### src/rtl/run_ctrl_pkg.sv
// -----------------------------------------------------------------------------
// run_ctrl_pkg
//   Shared types and width helpers for the run controller.
//   - state_e       : controller state (hold, staggered release, run, timeout)
//   - TCNT_W        : width of the saturating expiry counter
//   - seq_width()   : width of the release-sequence counter
//   - wd_width()    : width of the watchdog counter
// -----------------------------------------------------------------------------
package run_ctrl_pkg;

  typedef enum logic [1:0] {
    ST_HOLD    = 2'd0,
    ST_STAGGER = 2'd1,
    ST_RUN     = 2'd2,
    ST_TIMEOUT = 2'd3
  } state_e;

  localparam int unsigned TCNT_W = 8;

  // Must hold every release threshold up to and past the last domain.
  function automatic int unsigned seq_width(input int unsigned rst_cycles,
                                            input int unsigned num_domains,
                                            input int unsigned stagger);
    return $clog2(rst_cycles + num_domains * stagger + 1);
  endfunction

  // Watchdog counts 0 .. MAX_CYCLES-1.
  function automatic int unsigned wd_width(input int unsigned max_cycles);
    return $clog2(max_cycles);
  endfunction

endpackage

### src/rtl/run_ctrl_rst_sync.sv
// -----------------------------------------------------------------------------
// rst_sync
//   Two-flop reset synchroniser: asserts asynchronously, releases on the
//   second rising clock edge after rst_n goes high.
//   Ports:
//     clk          : clock
//     rst_n        : raw asynchronous active-low reset
//     rst_n_sync_o : synchronised active-low reset
// -----------------------------------------------------------------------------
module rst_sync (
  input  logic clk,
  input  logic rst_n,
  output logic rst_n_sync_o
);

  logic [1:0] sync_q;

  // NOTE: sequential state uses non-blocking assignments so both flops sample
  // their inputs from before the edge and the chain really is two stages.
  always_ff @(posedge clk or negedge rst_n) begin
    if (!rst_n) begin
      sync_q <= 2'b00;
    end else begin
      sync_q <= {sync_q[0], 1'b1};
    end
  end

  assign rst_n_sync_o = sync_q[1];

endmodule

### src/rtl/run_ctrl.sv
// -----------------------------------------------------------------------------
// run_ctrl
//   Brings NUM_DOMAINS reset domains out of reset in a staggered order, counts
//   run cycles and supervises the run with a kickable watchdog. On watchdog
//   expiry all domains are put back into reset and either re-sequenced
//   (AUTO_RESTART=1) or held in a terminal TIMEOUT state (AUTO_RESTART=0).
//   Ports:
//     clk           : sole clock
//     rst           : asynchronous active-low reset (sync release internally)
//     kick          : watchdog restart, honoured in RUN only
//     dom_rst       : per-domain active-high reset
//     all_released  : all domains released, state RUN
//     cycle_cnt     : cycles spent in RUN since last (re)sequence, saturating
//     timeout       : sticky, watchdog expired at least once since rst
//     timeout_pulse : one-cycle strobe per expiry
//     timeout_cnt   : number of expiries, saturating at 255
//   All outputs are registered.
// -----------------------------------------------------------------------------
module run_ctrl
  import run_ctrl_pkg::*;
#(
  parameter int unsigned NUM_DOMAINS  = 4,
  parameter int unsigned RST_CYCLES   = 8,
  parameter int unsigned STAGGER      = 2,
  parameter int unsigned MAX_CYCLES   = 100,
  parameter int unsigned CNT_W        = 32,
  parameter bit          AUTO_RESTART = 1'b1
) (
  input  logic                   clk,
  input  logic                   rst,
  input  logic                   kick,
  output logic [NUM_DOMAINS-1:0] dom_rst,
  output logic                   all_released,
  output logic [CNT_W-1:0]       cycle_cnt,
  output logic                   timeout,
  output logic                   timeout_pulse,
  output logic [TCNT_W-1:0]      timeout_cnt
);

  localparam int unsigned SEQ_W = seq_width(RST_CYCLES, NUM_DOMAINS, STAGGER);
  localparam int unsigned WD_W  = wd_width(MAX_CYCLES);

  // Sequence-counter value reached on the edge that releases domain 0 / the
  // last domain (the counter is 0 on edge A0 and +1 every edge after).
  localparam logic [SEQ_W-1:0] SEQ_FIRST = SEQ_W'(RST_CYCLES);
  localparam logic [SEQ_W-1:0] SEQ_LAST  =
    SEQ_W'(RST_CYCLES + (NUM_DOMAINS - 1) * STAGGER);
  localparam logic [WD_W-1:0]  WD_LAST   = WD_W'(MAX_CYCLES - 1);

  logic rst_n_sync;

  state_e                 state_q,         state_d;
  logic [SEQ_W-1:0]       seq_cnt_q,       seq_cnt_d;
  logic [WD_W-1:0]        wd_cnt_q,        wd_cnt_d;
  logic [NUM_DOMAINS-1:0] dom_rst_q,       dom_rst_d;
  logic                   all_released_q,  all_released_d;
  logic [CNT_W-1:0]       cycle_cnt_q,     cycle_cnt_d;
  logic                   timeout_q,       timeout_d;
  logic                   timeout_pulse_q, timeout_pulse_d;
  logic [TCNT_W-1:0]      timeout_cnt_q,   timeout_cnt_d;

  logic [SEQ_W-1:0]       seq_nxt;

  rst_sync u_rst_sync (
    .clk          (clk),
    .rst_n        (rst),
    .rst_n_sync_o (rst_n_sync)
  );

  // Edge A0 is the edge that lifts rst_n_sync; registers below stay in reset
  // through it, so seq_cnt is 0 after A0 and equals k after edge A0+k.
  assign seq_nxt = seq_cnt_q + 1'b1;

  // NOTE: every variable written here gets a default first, so no path leaves
  // it unassigned and no latch is inferred.
  always_comb begin
    state_d         = state_q;
    seq_cnt_d       = seq_cnt_q;
    wd_cnt_d        = wd_cnt_q;
    dom_rst_d       = dom_rst_q;
    all_released_d  = all_released_q;
    cycle_cnt_d     = cycle_cnt_q;
    timeout_d       = timeout_q;
    timeout_pulse_d = 1'b0;
    timeout_cnt_d   = timeout_cnt_q;

    unique case (state_q)
      ST_HOLD, ST_STAGGER: begin
        seq_cnt_d = seq_nxt;
        // A domain drops on the edge the counter reaches its threshold and
        // then stays low because dom_rst_d defaults to the held value.
        for (int unsigned i = 0; i < NUM_DOMAINS; i++) begin
          if (seq_nxt >= SEQ_W'(RST_CYCLES + i * STAGGER)) begin
            dom_rst_d[i] = 1'b0;
          end
        end
        // With one domain or zero stagger SEQ_LAST == SEQ_FIRST, so HOLD
        // goes straight to RUN.
        if (seq_nxt >= SEQ_LAST) begin
          state_d        = ST_RUN;
          all_released_d = 1'b1;
          wd_cnt_d       = '0;
          cycle_cnt_d    = '0;
        end else if (seq_nxt >= SEQ_FIRST) begin
          state_d = ST_STAGGER;
        end
      end

      ST_RUN: begin
        if (cycle_cnt_q != '1) begin
          cycle_cnt_d = cycle_cnt_q + 1'b1;
        end
        // Kick has priority over an expiry due on the same edge.
        if (kick) begin
          wd_cnt_d = '0;
        end else if (wd_cnt_q == WD_LAST) begin
          wd_cnt_d        = '0;
          timeout_pulse_d = 1'b1;
          timeout_d       = 1'b1;
          if (timeout_cnt_q != '1) begin
            timeout_cnt_d = timeout_cnt_q + 1'b1;
          end
          dom_rst_d      = '1;
          all_released_d = 1'b0;
          if (AUTO_RESTART) begin
            // This edge acts as a new A0 for the release sequence.
            state_d     = ST_HOLD;
            seq_cnt_d   = '0;
            cycle_cnt_d = '0;
          end else begin
            state_d = ST_TIMEOUT;
          end
        end else begin
          wd_cnt_d = wd_cnt_q + 1'b1;
        end
      end

      // Terminal until rst: everything holds, kick is ignored.
      default: ;
    endcase
  end

  always_ff @(posedge clk or negedge rst_n_sync) begin
    if (!rst_n_sync) begin
      state_q         <= ST_HOLD;
      seq_cnt_q       <= '0;
      wd_cnt_q        <= '0;
      dom_rst_q       <= '1;
      all_released_q  <= 1'b0;
      cycle_cnt_q     <= '0;
      timeout_q       <= 1'b0;
      timeout_pulse_q <= 1'b0;
      timeout_cnt_q   <= '0;
    end else begin
      state_q         <= state_d;
      seq_cnt_q       <= seq_cnt_d;
      wd_cnt_q        <= wd_cnt_d;
      dom_rst_q       <= dom_rst_d;
      all_released_q  <= all_released_d;
      cycle_cnt_q     <= cycle_cnt_d;
      timeout_q       <= timeout_d;
      timeout_pulse_q <= timeout_pulse_d;
      timeout_cnt_q   <= timeout_cnt_d;
    end
  end

  assign dom_rst       = dom_rst_q;
  assign all_released  = all_released_q;
  assign cycle_cnt     = cycle_cnt_q;
  assign timeout       = timeout_q;
  assign timeout_pulse = timeout_pulse_q;
  assign timeout_cnt   = timeout_cnt_q;

endmodule

### config.mk
export PLATFORM = asap7
export DESIGN_NAME = run_ctrl
export DESIGN_NICKNAME = d
export VERILOG_FILES = /design/src/rtl/run_ctrl_pkg.sv /design/src/rtl/run_ctrl_rst_sync.sv /design/src/rtl/run_ctrl.sv
export SDC_FILE = /design/constraint.sdc
export NUM_CORES = 1
export LEC_CHECK = 0
export BUFFER_PORTS_ARGS = -buffer_cell BUFx3_ASAP7_75t_R
export CORE_ASPECT_RATIO = 1.4
export CORE_UTILIZATION = 40
export CORNER = TC
export DETAILED_ROUTE_END_ITERATION = 12
export PLACE_DENSITY = 0.71
export SLEW_MARGIN = 5
export SYNTH_ARGS = -nofsm -noshare
export SYNTH_HDL_FRONTEND = slang
export SYNTH_HIERARCHICAL = 1
export SYNTH_MINIMUM_KEEP_SIZE = 0
export SYNTH_SLANG_ARGS = --single-unit
### constraint.sdc
# times in ps, capacitances in fF
create_clock -name clk -period 460 [get_ports clk]
set_input_delay 46 -clock clk [delete_from_list [all_inputs] [get_ports clk]]
set_output_delay 46 -clock clk [all_outputs]
set_load 0.5 [all_outputs]
* After elaboration in Yosys (flattened, before gate mapping) *
Cells that the tools add are included.

storage, ports and cells
  bits of input ports = 3
  bits in registers = 63
  output and inout port bits = 47
  memory bits (read-only) = 0
  latch bits = 0
  RAM bits = 0
  memories = 0

cells by class
  reductions and logical operators = 12
  shift-type cells = 0
  equality and inequality tests = 12
  $mul = 0
  $add $sub $neg = 4
  multiplexer cells = 31
  order comparisons = 4
  div/mod/pow operators = 0
  bitwise logic cells = 1

operator list
  operator                                              count
  2-to-1 mux 32 bit                                     4
  case mux 32 bit (2 select lines)                      1
  adder 32 x 1 -> 32 bit (second input constant)        1
  != test 32 bit (second input constant)                1
  AND reduction 4 bit                                   6
  2-to-1 mux 7 bit                                      3
  >= comparator 5 x 4 -> 1 bit (second input constant)  4
  case mux 7 bit (2 select lines)                       1
  != test 2 bit (second input constant)                 6
  2-to-1 mux 1 bit                                      10
  2-to-1 mux 5 bit                                      2
  case mux 5 bit (2 select lines)                       1
  adder 8 x 1 -> 8 bit (second input constant)          1
  2-to-1 mux 2 bit                                      4
  2-to-1 mux 4 bit                                      2
  != test 8 bit (second input constant)                 1
  case mux 4 bit (2 select lines)                       1
  adder 7 x 1 -> 7 bit (second input constant)          1
  == test 7 bit (second input constant)                 1
  AND reduction 3 bit                                   2
  adder 5 x 1 -> 5 bit (second input constant)          1
  case mux 2 bit (2 select lines)                       1
  != test 3 bit (second input constant)                 1
  == test 2 x 1 -> 1 bit (second input constant)        1
  7 further kinds                                       7

* Logic depth before layout (Yosys ltp) *
  depth in word-level cells = 5
  depth in mapped cells = 8
  gate-level depth less buffers = 6

* Hierarchy *
The synthesis kept the hierarchy.

modules (own cells, without submodules)
  module    area each (um2)  sequential area each (um2)  instances  cells an instance
  run_ctrl  47.924           23.124                      1          337
  rst_sync  0.948            0.758                       1          5

* Worst setup path after synthesis *
Ideal clock, no wire load.

  kind = flip-flop to flip-flop
  start point = register cycle_cnt_q[2] (netlist: cycle_cnt[2])
  end point = register cycle_cnt_q[23] (netlist: cycle_cnt[23])
  required time = 431.6 ps
  setup slack = 129.8 ps
  period minus slack after synthesis = 330.2 ps
  stages on the path, launching flop included = 8
  setup time = 28.4 ps
  data arrival time = 301.8 ps
  path through = DFFASRHQNx1 > OR5x1 > OR2x2 > OR3x1 > OR3x1 > BUFx6f > OR4x1 > AOI211x1

on the way
  word-level cells in the longest chain between the ends = 5

RTL lines
  element                                                          line                              source
  start, declared                                                  run_ctrl.sv:57                    logic [CNT_W-1:0] cycle_cnt_q, cycle_cnt_d;
  start signal, assigned                                           run_ctrl.sv:160                   cycle_cnt_q <= cycle_cnt_d;
  adder 32 x 1 -> 32 bit / != test 32 bit (equally long branches)  run_ctrl.sv:111, run_ctrl.sv:110
  2-to-1 mux 32 bit *                                              run_ctrl.sv:110                   if (cycle_cnt_q != '1) begin
  2-to-1 mux 32 bit                                                run_ctrl.sv:116                   end else if (wd_cnt_q == WD_LAST) begin
  2-to-1 mux 32 bit *                                              run_ctrl.sv:114                   if (kick) begin
  case mux 32 bit (2 select lines) *                               run_ctrl.sv:87                    unique case (state_q)

Mark *: on every way between the ends. The rest lies on a longest branch, timed or not.
A chain may end at the register's enable or synchronous reset.

* Worst setup path in the final report *
  start point = register seq_cnt_q[3]
  end point = register cycle_cnt_q[23] (netlist: cycle_cnt[23])

on the way
  word-level cells in the longest chain between the ends = 4

RTL lines
  element                        line             source
  start, declared                run_ctrl.sv:53   logic [SEQ_W-1:0] seq_cnt_q, seq_cnt_d;
  start signal, assigned         run_ctrl.sv:156  seq_cnt_q <= seq_cnt_d;
  adder 5 x 1 -> 5 bit           run_ctrl.sv:72   assign seq_nxt = seq_cnt_q + 1'b1;
  >= comparator 5 x 4 -> 1 bit   run_ctrl.sv:99   if (seq_nxt >= SEQ_LAST) begin
  != test 2 bit (no line)        --
  AND reduction 2 bit (no line)  --

No other way between the ends.

==> impl_results.md <==
- Post-route setup TNS: 0 ps
- Top FF cell, synth: DFFASRHQNx1
- Yosys Warn Count: 33
- Sequential cell area: 23.9 sq um
- Top-area cell type share of the netlist area: 0.489
- Slew Viols, Final: 0
- Run status: finished clean
- Worst path required time: 502 ps
- Final setup fails: 0
- Clock Sinks: 63
- Worst-margin pin slew: 182 ps
- Core area: 120 sq um
- Multi-input gate area: 20.8 sq um
- CP endpoint kind: flop
- Period utilisation layout: 0.865
- IO Pins: 50
- Crit path buf inv count: 1
- Critical Path Slowest Stage Cell: DFFASRHQNx1
- Row count: 48
- Hold Violations, Final: 0
- Setup crit start kind: flop
- Largest net degree at the start of global routing: 62
- Power per cell area: 4350 nW/um^2
- Share of cells above drive strength 1: 0.260
- Die area: 171 sq um
- Synth area leaders: DFFASRHQNx1 49%, INVx1 5.6%, OR3x1 5.2%
- N_diodes: 0
- Leakage Power: 0.0464 uW
- Final Non-Filler Cells: 554
- Count of buffers from port buffering: 49
- Peak supply drop: 0.00138 V
- Total wire length: 912 um
- Max-cap viol count: 0
- Kind of critical path: flop to flop
- Reg clk slew, reported paths: 20 ps
- Crit-path max cell delay: 88 ps
- Residual DRC: 0
- Via density: 6.26
- CTS H-tree lvls: 3
- # fillers: 662
- Biggest area consumer among synthesized cells: DFFASRHQNx1
- Layout area overhead: 21.7%
- GRT Overall Usage: 0.0692
- CP Cell Sequence: OR5x1 > OA21x2 > OAI21x1 > OR2x2 > INVx1 > AOI211x1
- CTS tree: done
- Worst-Skew Late Latency: 62 ps
- Initial DRC Count: 70
- Max Root-Sink Buffers: 2
- Die W: 11.3 um
- Worst Hold Class: input port to asynchronous set/reset pin
- Ys async rst share: 1.00
- Die height: 15.1 um
- Fmax: 2510 MHz
- Synthesized flop and latch total: 63
- Grt total ovfl: 0
- Post-DP HPWL: 677 um
- Number of iterations in the first detailed-routing pass: 4
- Via count: 3469
- Post-synthesis sequential area ratio: 0.489
- CTS Buf Count: 9
- Minimum clock period after layout: 398 ps
- Max_slew headroom: 0.432
- Root buffer cell: BUFx4
- Global-route wire length before repair: 1520 um
- Critical Path AT: 440 ps
- Most frequent cells after synthesis: 63 x DFFASRHQNx1, 63 x INVx1, 29 x OR3x1
- Initial Utilization: 0.406
- RSZ-0062 raised after global routing: no
- Library cells used by synthesis: 30
- Vias in the first global route: 3307
- CTS resizes: 0
- Mapped Cells: 342
- Fin nets: 457
- Clock Skew: 4.09 ps
- Avg Synthesized Cell Area: 0.143 sq um
- Routability cong.: 0.574
- Avg WL per Cell: 1.65 um
- Placed Cells: 536
- Cell family with most CP delay: simple AND/OR/NAND/NOR gates
- Synthesized area: 48.9 sq um
- ANT nets after route: 0
- CP max FO: 31
[where the power goes]
part | switching, uW | total (uW) | internal [uW]
Clock | 57.8 | 117 | 59.3
Sequential | 6.90 | 116 | 109
Combinational | 15.7 | 26.3 | 10.5
Total | 80.4 | 259 | 179
[stage by stage]
stage                util  cell area, sq um  setup slack, ps  hold WS, ps  total power (uW)
floorplan               -              51.6              130         24.8               140
global placement    0.479              57.6             70.3         37.1               144
detailed placement  0.479              57.6             62.6         37.0               144
CTS                 0.494              59.5             64.3         15.3               261
global route        0.494              59.5             48.6         13.6               269
finish              0.494              59.5             62.2         16.9               259
[sequential cells by signal (all words and copies together), names as in the netlist]
name,count
timeout_pulse,1
wd_cnt_q,7
all_released,1
u_rst_sync/sync_q,2
dom_rst,4
state_q,2
timeout,1
cycle_cnt,32
seq_cnt_q,5
timeout_cnt,8
[layout make-up]
type	instances	area share
sequential	63	0.401
inverter	65	0.0488
clock inverter	2	0.00270
tap	96	0.0470
tie	64	0.0470
multi-input combinational	198	0.350
timing repair buffer	53	0.0782
clock buffer	13	0.0247
[worst reg2reg max path, delay by kind of cell (launching register included)]
| family | cells | stage delay, ps |
|---|---|---|
| simple gates | 2 | 148 |
| compound gates | 3 | 99 |
| buf+inv | 1 | 44 |
| flops | 1 | 88 |
[cell usage in the layout, fill, tap and decap left out, drive strengths merged, types with 2 or more instances in the layout]
| cell type | count |
|---|---|
| OAI22 | 2 |
| AND2 | 11 |
| AO32 | 6 |
| OAI21 | 15 |
| AO21 | 13 |
| AO22 | 2 |
| OR2 | 9 |
| OR5 | 6 |
| XNOR2 | 12 |
| OR4 | 19 |
| OR3 | 29 |
| DFFASRHQN | 63 |
| OA21 | 7 |
| NAND2 | 16 |
| OA211 | 8 |
| AND3 | 17 |
| NOR2 | 10 |
| AOI211 | 3 |
| NOR3 | 5 |
| TIEHI | 64 |
| INV | 67 |
| AOI21 | 4 |
| BUF | 66 |
[worst paths after layout]
path,start,endpoint,slack [ps],cells after the start
max in group asynchronous,u_rst_sync/sync_q[1],dom_rst[2],286,1
worst max register to register,seq_cnt_q[3],cycle_cnt[23],62,6
worst min-delay path,rst,u_rst_sync/sync_q[1],17,4
worst min register to register,u_rst_sync/sync_q[0],u_rst_sync/sync_q[1],51,1
min in group clk,kick,wd_cnt_q[5],22,3
worst max-delay path,seq_cnt_q[3],cycle_cnt[23],62,6
[cells by family after synthesis]
kind of cell | Yosys count | synth area share
and+or+nand+nor | 123 | 0.237
AOI/OAI and AO/OA | 62 | 0.146
buffers and inverters | 79 | 0.0832
xor gates and xnor gates | 13 | 0.0427
DFF | 63 | 0.489
other | 2 | 0.00179
[what timing repair did]
action	4_1_cts	5_1_grt
setup buffers	0	0
hold endpoints to repair	2	0
hold buffers	3	0
[layer usage]
metal / vias up / global-route usage / wire, um
M1: 1308 / - / -
M2: 1939 / 0.144 / 308
M3: 192 / 0.143 / 484
M4: 30 / 0.0261 / 88
M5: 0 / 0.0252 / 30
M6: 0 / 0 / 0
M7: - / 0 / 0
(Power assumes the default switching activity.)
